$ cat src/rtl/hardware_transmitter.sv
// Serial framer: start(1), DATA_WIDTH bits MSB first, even parity, stop(0), each held BIT_PERIOD cycles.
// First start cycle follows the accepting edge when idle. A one-word buffer gives back-to-back frames; rdy = buffer empty.
module hardware_transmitter #(
    parameter int BIT_PERIOD = 10,
    parameter int DATA_WIDTH = 8
) (
    input  logic                  clk,
    input  logic                  rst,
    input  logic [DATA_WIDTH-1:0] din,
    input  logic                  vin,
    output logic                  rdy,
    output logic                  dout,
    output logic                  busy
);

    localparam int CW = (BIT_PERIOD > 1) ? $clog2(BIT_PERIOD) : 1;
    localparam int IW = $clog2(DATA_WIDTH + 1);

    typedef enum logic [2:0] {IDLE, START, DATA, PARITY, STOP} state_t;

    state_t                state_q, state_d;
    logic [CW-1:0]         cnt_q, cnt_d;
    logic [IW-1:0]         idx_q, idx_d;
    logic [DATA_WIDTH-1:0] shreg_q, shreg_d;
    logic                  par_q, par_d;
    logic                  buf_full_q, buf_full_d;
    logic [DATA_WIDTH-1:0] buf_dat_q, buf_dat_d;
    logic                  rdy_en_q, rdy_en_d;
    logic                  dout_q, dout_d;

    logic                  accept;
    logic                  bit_end;
    logic                  load;
    logic                  take_buf;
    logic [DATA_WIDTH-1:0] load_dat;

    // rdy depends only on flops, never on vin
    assign rdy     = rdy_en_q & ~buf_full_q;
    assign accept  = vin & rdy;
    assign bit_end = (cnt_q == CW'(BIT_PERIOD - 1));
    assign dout    = dout_q;
    assign busy    = (state_q != IDLE);

    always_comb begin
        state_d    = state_q;
        cnt_d      = cnt_q;
        idx_d      = idx_q;
        shreg_d    = shreg_q;
        par_d      = par_q;
        buf_full_d = buf_full_q;
        buf_dat_d  = buf_dat_q;
        rdy_en_d   = 1'b1;
        load       = 1'b0;
        take_buf   = 1'b0;
        load_dat   = buf_dat_q;
        dout_d     = 1'b0;

        if (state_q != IDLE) begin
            cnt_d = bit_end ? '0 : cnt_q + CW'(1);
        end

        case (state_q)
            IDLE: begin
                // Idle with an empty buffer: the accepted word bypasses straight into the shifter
                if (buf_full_q) begin
                    load     = 1'b1;
                    take_buf = 1'b1;
                end else if (accept) begin
                    load     = 1'b1;
                    load_dat = din;
                end
            end
            START: begin
                if (bit_end) begin
                    state_d = DATA;
                    idx_d   = '0;
                end
            end
            DATA: begin
                if (bit_end) begin
                    if (idx_q == IW'(DATA_WIDTH - 1)) begin
                        state_d = PARITY;
                    end else begin
                        idx_d   = idx_q + IW'(1);
                        shreg_d = shreg_q << 1;
                    end
                end
            end
            PARITY: begin
                if (bit_end) begin
                    state_d = STOP;
                end
            end
            STOP: begin
                if (bit_end) begin
                    if (buf_full_q) begin
                        load     = 1'b1;
                        take_buf = 1'b1;
                    end else begin
                        state_d = IDLE;
                    end
                end
            end
            default: state_d = IDLE;
        endcase

        if (load) begin
            state_d = START;
            cnt_d   = '0;
            idx_d   = '0;
            shreg_d = load_dat;
            par_d   = ^load_dat;
        end

        if (take_buf) begin
            buf_full_d = 1'b0;
        end
        // Store unless this word went directly into the shifter
        if (accept && !(load && !take_buf)) begin
            buf_full_d = 1'b1;
            buf_dat_d  = din;
        end

        case (state_d)
            START:   dout_d = 1'b1;
            DATA:    dout_d = shreg_d[DATA_WIDTH-1];
            PARITY:  dout_d = par_d;
            default: dout_d = 1'b0;
        endcase
    end

    always_ff @(posedge clk or negedge rst) begin
        if (!rst) begin
            state_q    <= IDLE;
            cnt_q      <= '0;
            idx_q      <= '0;
            shreg_q    <= '0;
            par_q      <= 1'b0;
            buf_full_q <= 1'b0;
            buf_dat_q  <= '0;
            rdy_en_q   <= 1'b0;
            dout_q     <= 1'b0;
        end else begin
            state_q    <= state_d;
            cnt_q      <= cnt_d;
            idx_q      <= idx_d;
            shreg_q    <= shreg_d;
            par_q      <= par_d;
            buf_full_q <= buf_full_d;
            buf_dat_q  <= buf_dat_d;
            rdy_en_q   <= rdy_en_d;
            dout_q     <= dout_d;
        end
    end

endmodule
$ cat config.mk
export PLATFORM = asap7
export DESIGN_NAME = hardware_transmitter
export DESIGN_NICKNAME = d
export VERILOG_FILES = /design/src/rtl/hardware_transmitter.sv
export SDC_FILE = /design/constraint.sdc
export NUM_CORES = 1
export LEC_CHECK = 0
export BUFFER_PORTS_ARGS = -buffer_cell BUFx4_ASAP7_75t_R
export CELL_PAD_IN_SITES_DETAIL_PLACEMENT = 0
export CELL_PAD_IN_SITES_GLOBAL_PLACEMENT = 1
export CORE_ASPECT_RATIO = 1.5
export CORE_MARGIN = 0.75
export CORE_UTILIZATION = 50
export CORNER = WC
export DETAILED_ROUTE_END_ITERATION = 10
export PLACE_DENSITY_LB_ADDON = 0.1
export RECOVER_POWER = 100
export SLEW_MARGIN = 0
export SYNTH_ARGS = -nofsm -noshare
export SYNTH_HDL_FRONTEND = slang
export SYNTH_SLANG_ARGS = --single-unit
$ cat constraint.sdc
# times in ps, capacitances in fF
create_clock -name clk -period 1345 [get_ports clk]
set_input_delay 0 -clock clk [delete_from_list [all_inputs] [get_ports clk]]
set_output_delay 0 -clock clk [all_outputs]
set_load 10 [all_outputs]
==> metrics, run 1 <==
Final Wtd Congestion=0.519; cell count after synthesis=between 200 and 250; VDD IR max=about 360 µV; IO Pins=14; grt ovf=0; Comb pwr share=about a third; ys flop type=DFFASRHQNx1; worst-skew pair later-pin latency=approximately 76 ps; status=completed; drt pass-1 iters=2; post-DR wirelength/cell=roughly 1.6 µm; fin nets=roughly 270; placed cells=298; Worst Setup End Kind=flop; DRT M2 WL=165 µm; asr flop ratio synth=100%; Reg clk slew, reported paths=around 46 ps; Hold Slack=between 7 and 8 ps; Pint=0.0370 mW; worst-path fanout max=21; FF-to-FF path depth=6; share of cells above drive strength 1=roughly a third; CTS tree=built; All-Layer GR Usage=8.15%; CP Class=reg -> reg; Seq/Total Area, Yosys=between 40 and 50%; most frequent cell after synthesis=DFFASRHQNx1; Worst Skew=just under 7 ps; CTS Buffer Depth=2; area share of the largest cell type after synthesis=between 40% and 50%; Placement Setup Slack=approximately 690 ps; Net Sw Power=about 0.016 mW; R2R Setup Slk=around 670 ps; Area contributors post-synth=DFFASRHQNx1 41%, XNOR2x2 8.3%, NAND2x1 8.2%; Ys Warns=1; total of max-cap violations=0; Remaining DRCs=0; Sw Ratio=~30%; row cnt=34; P per Cell Area=1550 nW/µm²; M3 wire length=between 300 and 400 µm; Avg Inst Size Synth=around 0.14 µm²; Iter 0 DRT Violations=22; measured slew at the worst slew-check pin=248 ps; setup TNS=0 ps; leak pwr=376 nW; PortBufs=13; RSZ-0062 raised after global routing=false; final hold viol count=0; Layout area overhead=18.6%; largest net degree at the start of global routing=32; non-filler instance count after layout=326; Routed Antenna Nets=0; Synth top cells by count=31 x DFFASRHQNx1, 27 x NAND2x1, 15 x XNOR2x2; Finished Core Util=60.7%; M4 wire length=23 µm; via count=between 2,000 and 2,500; CTS root buf=BUFx2; CTS buffer count=5; worst setup margin=~670 ps; vias in the first global route=roughly 2,000; Final setup viols=0; Synth area leader=DFFASRHQNx1; core area=approximately 57 µm²; fin area=~34 µm²; Post-Route WL=between 500 and 600 µm; achievable clock frequency=1480 MHz; Final min period=a little under 700 ps; Syn Std Cell Area=28.9 µm²; first-pass GRT wire length=851 µm; CTS Sinks=31; post-synthesis cell type count=32; critical path startpoint category=flop; #FFs+latches synth=31; DP Wirelength=377 µm; Clock Power Share=a little over a quarter; path category of the worst min-delay check=in -> async; final slew viol count=0; dpl cell area=32.3 µm²; Pwr Total=approximately 0.053 mW; die width=approximately 7.7 µm; Sequential Power Share=40.7%; Vias/cell=~6.2; Final period util=approximately half; FF-to-FF Start=state_q[0]; slew margin rel.=22.5%; Die Ht=10.8 µm; R2R Path End=shreg_q[6]; initial cell density of the core=roughly half; htree depth=2; CP required=1416 ps; # diodes=0; die area=between 80 and 90 µm²; WP data arrival=approximately 750 ps
logic make-up (layout without fill, tap and decap cells):
family	count (synthesis)	count (layout)	share of synthesized area, %
other	1	32	0.151
xor gates and xnor gates	15	15	8.31
and+or+nand+nor	72	72	23.1
DFF	31	31	40.6
AOI/OAI and AO/OA	52	52	20.7
buffers and inverters	31	56	7.10
critical path, stage by stage (launching register included):
cell	delay (ps)
DFFASRHQNx1	135
AND3x1	68
INVx4	25
OR4x1	128
AOI221x1	160
OA211x2	112
AO21x1	37
placed cells by master (no fill, tap or decap):
master       instances
AND2x2               8
AND3x1               6
AND4x1               9
AND5x1               1
AO21x1              10
AO221x1              2
AO32x1               4
AOI211x1             1
AOI21x1              8
AOI221x1             1
BUFx2               28
BUFx4               11
BUFx8                2
DFFASRHQNx1         31
INVx1               14
INVx4                1
NAND2x1             27
NOR2x1               3
OA211x2             11
OA21x2              10
OA22x2               1
OA31x2               1
OAI21x1              2
OAI22x1              1
OR2x2                2
OR3x1                9
OR3x2                1
OR4x1                5
OR5x1                1
TIEHIx1             32
XNOR2x2             15
repair_timing:
item,in CTS,in global routing
resized for setup,0,0
hold buffers,20,0
hold endpoints to repair,40,0
setup buffers,0,0
power by group through the flow:
| stage | logic, mW | registers [mW] | clock network, mW |
|---|---|---|---|
| after floorplan | 0.0144 | 0.0219 | 0 |
| after global placement | 0.0161 | 0.0222 | 0 |
| after detailed placement | 0.0163 | 0.0222 | 0 |
| after CTS | 0.0171 | 0.0217 | 0.0147 |
| after global routing | 0.0179 | 0.0219 | 0.0155 |
| final | 0.0170 | 0.0217 | 0.0146 |
registers in the layout (all words and copies together), names as in the netlist:
signal / count
par_q: 1
idx_q: 4
dout: 1
cnt_q: 4
buf_dat_q: 8
state_q: 3
shreg_q: 8
rdy_en_q: 1
buf_full_q: 1
per-layer routing:
metal	track usage, %	vias up	part of all wire, %
M7	0	-	0
M6	0	0	0
M5	2.39	0	2.2
M4	1.68	16	4.5
M3	20.0	73	60
M2	14.9	1145	32
M1	-	782	-
worst max-delay path by stage:
stage | startpoint | to | cells past startpoint
floorplan | state_q[0] | par_q | 7
global placement | state_q[0] | shreg_q[6] | 6
detailed placement | state_q[0] | shreg_q[6] | 6
CTS | state_q[0] | shreg_q[6] | 6
global route | state_q[0] | shreg_q[6] | 6
finish | state_q[0] | shreg_q[6] | 6
final cells by class:
cell class / instances / area, µm²
multi-input cells: 139 / 15.0
clock buffers: 8 / 0.787
repair buffers: 33 / 2.73
inverters: 15 / 0.700
tie cells: 32 / 1.40
flip-flops and latches: 31 / 11.8
fillers: 302 / 22.2
well taps: 68 / 1.98
Note: power is estimated with default switching activity, not from simulation.
==> inputs of run 2 (changes only) <==
--- a/config.mk
+++ b/config.mk
@@ -10,7 +10,7 @@
 export CELL_PAD_IN_SITES_GLOBAL_PLACEMENT = 1
 export CORE_ASPECT_RATIO = 1.5
 export CORE_MARGIN = 0.75
-export CORE_UTILIZATION = 50
+export CORE_UTILIZATION = 49
 export CORNER = WC
 export DETAILED_ROUTE_END_ITERATION = 10
 export PLACE_DENSITY_LB_ADDON = 0.1
==> constraint.sdc (replaced) <==
# times in ps, capacitances in fF
create_clock -name clk -period 630 [get_ports clk]
set_input_delay 0 -clock clk [delete_from_list [all_inputs] [get_ports clk]]
set_output_delay 0 -clock clk [all_outputs]
set_load 10 [all_outputs]
==> metrics, run 2 (synthesized netlist as in run 1, its figures left out) <==
Die Ht=10.9 µm (+0.89%); Iter 0 DRT Violations=11 (-50%); path category of the worst min-delay check=in -> async; total of max-cap violations=0 (unchanged); M2 usage=15.1% (+0.23 points); M4 usage=1.77% (+0.091 points); die width=7.78 µm (+0.83%); slew margin rel.=35.3% (+13 points); htree depth=2 (unchanged); PortBufs=13 (unchanged); drt pass-1 iters=3 (+1); status=completed; core area=57.5 µm² (+1.8%); setup bufs post-CTS=0 (unchanged); post-CTS sizing=0 (unchanged); Reg clk slew, reported paths=44 ps (-2 ps); gr busiest metal=M3; worst-skew pair later-pin latency=74 ps (-2 ps); largest net degree at the start of global routing=32 (unchanged); DP Wirelength=371 µm (-1.7%); P per Cell Area=3260 nW/µm² (+110%); Remaining DRCs=0 (unchanged); via count=1,969 (-2.3%); R2R Setup Slk=89 ps (-582 ps); FF-to-FF path depth=7 (+1); final hold viol count=0 (unchanged); WP data arrival=594 ps (-152 ps); CTS tree=built; most common cell after layout, fill and taps aside=TIEHIx1; vias in the first global route=1,950 (-0.31%); largest registers=buf_dat_q x8, shreg_q x8; worst-path fanout max=19 (-9.5%); All-Layer GR Usage=7.75% (-0.40 points); leak pwr=378 nW (+0.41%); Crit-path slowest cell=DFFASRHQNx1; VDD IR max=821 µV (+130%); RSZ-0062 raised after global routing=false; Final period util=85.9% (+36 points); CP Class=reg -> reg; Critical Path, Cell by Cell=AND3x1 > INVx4 > OR4x1 > BUFx2 > NAND2x1 > OA211x2 > OA31x2; row cnt=34 (unchanged); CTS root buf=BUFx2; slowest stage delay, CP=129 ps (-31 ps); Critical Path Sink=par_q; final slew viol count=0 (unchanged); setup TNS=0 ps (unchanged); Layout area overhead=18.7% (about the same); grt ovf=0 (unchanged); fin nets=269 (+0.37%); FF-to-FF Start=state_q[0]; CTS Buffer Depth=2 (unchanged); Worst Skew=6.70 ps (-0.162 ps); commonest cells after routing, fill and taps aside=32 x TIEHIx1, 31 x DFFASRHQNx1, 28 x BUFx2; Final min period=541 ps (-133 ps); R2R Path End=par_q; achievable clock frequency=1850 MHz (+25%); Final setup viols=0 (unchanged); post-DR wirelength/cell=1.52 µm (-2.6%); CTS buffer count=5 (unchanged); # diodes=0 (unchanged); Worst Setup SP=state_q[0]; Routed Antenna Nets=0 (unchanged); share of cells above drive strength 1=35.3% (unchanged); die area=84.8 µm² (+1.7%); initial cell density of the core=50.3% (-0.88 points); first-pass GRT wire length=837 µm (-1.6%); CTS Sinks=31 (unchanged); Worst Setup End Kind=flop; Hold-fix buffers, CTS=20 (unchanged); IO Pins=14 (unchanged); measured slew at the worst slew-check pin=207 ps (-41.1 ps); CP required=682 ps (-734 ps); GR Util M3=18.2% (-1.9 points); Final Wtd Congestion=0.523 (+0.79%); Vias/cell=6.04 (-2.3%); Finished Core Util=59.7% (-1.0 points); Post-Route WL=495 µm (-2.6%); critical path startpoint category=flop
[run 2: metrics by stage]
step,hold slack [ps],cell area (µm²),worst slack (ps),cells,total power [mW]
floorplan,-28.2,30.3,153,233,0.0771
global placement,30.2,32.3,131,299,0.0812
detailed placement,30.6,32.3,121,299,0.0818
CTS,11.6,34.5,121,326,0.113
global route,15.9,34.4,73.8,326,0.117
finish,10.1,34.4,88.5,326,0.112
[run 2: how the worst min path moves through the flow]
stage,start,slack (ps),endpoint,depth (start not counted)
6_report,rst,10,state_q[2],3
3_5_place_dp,rst,31,state_q[2],1
4_1_cts,rst,12,state_q[2],3
5_1_grt,rst,16,dout,3
2_1_floorplan,rst,-28,buf_dat_q[0],0
3_3_place_gp,rst,30,state_q[2],1
[run 2: cell type report]
class / instances / area [µm²]
Tie cell: 32 / 1.40
Multi-Input combinational cell: 139 / 15.0
Inverter: 15 / 0.700
Sequential cell: 31 / 11.8
Fill cell: 330 / 23.2
Clock buffer: 7 / 0.744
Tap cell: 68 / 1.98
Timing Repair Buffer: 34 / 2.80
[run 2: critical path, delay by kind of cell, from the launching register on]
kind / cells / cell delay, ps
buffers and inverters: 2 / 98
AOI/OAI and AO/OA: 2 / 84
and+or+nand+nor: 3 / 205
DFF: 1 / 129
[run 2: per-layer routing]
layer | wire [µm] | vias up
M2 | 170 | 1107
M5 | 11 | 0
M3 | 288 | 60
M6 | 0 | 0
M7 | 0 | -
M1 | - | 783
M4 | 25 | 19
[run 2: report_power, final]
group	internal, mW	switching, mW	total, mW	leakage [nW]
Clock	0.0157	0.0143	0.0300	12.3
Combinational	0.0221	0.0138	0.0361	288
Sequential	0.0412	0.00475	0.0461	77.4
Total	0.0789	0.0328	0.112	378
==> inputs of run 3 (changes only) <==
--- a/config.mk
+++ b/config.mk
@@ -8,7 +8,6 @@
 export BUFFER_PORTS_ARGS = -buffer_cell BUFx4_ASAP7_75t_R
 export CELL_PAD_IN_SITES_DETAIL_PLACEMENT = 0
 export CELL_PAD_IN_SITES_GLOBAL_PLACEMENT = 1
-export CORE_ASPECT_RATIO = 1.5
 export CORE_MARGIN = 0.75
 export CORE_UTILIZATION = 49
 export CORNER = WC
==> metrics, run 3 (synthesized netlist as in run 1, its figures left out) <==
CTS buffer count=5 (unchanged); M4 usage=1.92% (+0.15 points); gr busiest metal=M2; Reg clk slew, reported paths=53 ps (+9 ps); largest net degree at the start of global routing=32 (unchanged); leak pwr=383 nW (+1.4%); M2 usage=17.4% (+2.3 points); core area=58.0 µm² (+0.81%); All-Layer GR Usage=7.81% (+0.065 points); first-pass GRT wire length=856 µm (+2.3%); CTS tree=built; Worst Skew=9.14 ps (+2.44 ps); commonest cells after routing, fill and taps aside=32 x TIEHIx1, 31 x DFFASRHQNx1, 28 x BUFx2; CTS root buf=BUFx2; Crit-path slowest cell=DFFASRHQNx1; GR Util M3=16.2% (-2.0 points); DP Wirelength=365 µm (-1.6%); total of max-cap violations=0 (unchanged); die area=84.4 µm² (-0.57%); CP Class=reg -> reg; worst-skew pair later-pin latency=79 ps (+5 ps); VDD IR max=796 µV (-3.0%); FF-to-FF path depth=7 (unchanged); P per Cell Area=3510 nW/µm² (+7.6%); path category of the worst min-delay check=in -> async; # diodes=0 (unchanged); post-DR wirelength/cell=1.62 µm (+6.4%); final slew viol count=0 (unchanged); achievable clock frequency=1860 MHz (+0.48%); FF-to-FF Start=state_q[1]; initial cell density of the core=49.9% (-0.40 points); htree depth=2 (unchanged); Final Wtd Congestion=0.576 (+10%); Final period util=85.5% (-0.41 points); fin nets=269 (unchanged); Remaining DRCs=0 (unchanged); Die Ht=9.19 µm (-16%); Iter 0 DRT Violations=28 (+17); slowest stage delay, CP=127 ps (-2 ps); Worst Setup SP=state_q[1]; most common cell after layout, fill and taps aside=TIEHIx1; measured slew at the worst slew-check pin=209 ps (+2.14 ps); setup TNS=0 ps (unchanged); IO Pins=14 (unchanged); Pwr Total=0.120 mW (+7.2%); Finished Core Util=59.1% (-0.68 points); Critical Path, Cell by Cell=AND3x1 > INVx4 > OR4x1 > BUFx2 > NAND2x1 > OA211x2 > OA31x2; Final setup viols=0 (unchanged); die width=9.19 µm (+18%); drt pass-1 iters=4 (+1); post-CTS sizing=0 (unchanged); row cnt=28 (-18%); via count=2,017 (+2.4%); slew margin rel.=34.6% (-0.67 points); Routed Antenna Nets=0 (unchanged); PortBufs=13 (unchanged); vias in the first global route=1,954 (+0.21%); Post-Route WL=509 µm (+2.8%); CTS Buffer Depth=2 (unchanged); Vias/cell=6.40 (+6.0%); largest registers=buf_dat_q x8, shreg_q x8; WP data arrival=594 ps (about the same); grt ovf=0 (unchanged); CTS Sinks=31 (unchanged); Worst Setup End Kind=flop; Final min period=539 ps (-2.59 ps); final hold viol count=0 (unchanged); status=completed; share of cells above drive strength 1=35.5% (+0.25 points); RSZ-0062 raised after global routing=false; worst-path fanout max=19 (unchanged); CP required=685 ps (+2 ps); critical path startpoint category=flop; Layout area overhead=18.3%
run 3: routing by layer:
metal | vias up | part of all wire, % | wire, µm
M1 | 784 | - | -
M2 | 1142 | 41 | 208
M3 | 77 | 51 | 262
M4 | 14 | 4.9 | 25
M5 | 0 | 2.6 | 13
M6 | 0 | 0 | 0
M7 | - | 0 | 0
run 3: power breakdown:
part / total (mW) / switching [mW] / internal, mW / leakage, nW
sequential: 0.0460 / 0.00474 / 0.0412 / 77.4
combinational: 0.0360 / 0.0137 / 0.0220 / 288
clock: 0.0382 / 0.0162 / 0.0219 / 17.4
total: 0.120 / 0.0347 / 0.0851 / 383
run 3: final timing paths:
path | to | slack [ps]
hold / removal | idx_q[2] | 5
max in group asynchronous | cnt_q[3] | 572
setup reg to reg | par_q | 91
setup / recovery | par_q | 91
hold reg to reg | idx_q[3] | 83
min in group clk | buf_dat_q[7] | 18
run 3: timing repair:
item                      4_1_cts  5_1_grt
setup buffers                   0        0
hold endpoints to repair       40        0
hold buffers                   20        0
run 3: critical path, delay by kind of cell (launching register included):
kind | cells | cell delay (ps)
buffers and inverters | 2 | 99
DFF | 1 | 127
AOI/OAI and AO/OA | 2 | 83
and+or+nand+nor | 3 | 206
run 3: cell type report:
cell class                 instances  area (µm²)
sequential                        31        11.8
tap                               56        1.63
inverter                          15       0.700
fill                             325        23.7
multi-input combinational        139        15.0
clock buffer                       8       0.977
timing repair buffer              34        2.80
tie                               32        1.40
run 3: per-stage QoR:
step / hold WS, ps / instances / cell area [µm²] / setup WS (ps)
detailed placement: 30.8 / 287 / 32.0 / 124
global placement: 29.9 / 287 / 32.0 / 133
CTS: 10.9 / 315 / 34.4 / 122
finish: 5.17 / 315 / 34.2 / 91.1
floorplan: -28.2 / 233 / 30.3 / 153
global route: 8.93 / 315 / 34.2 / 70.0
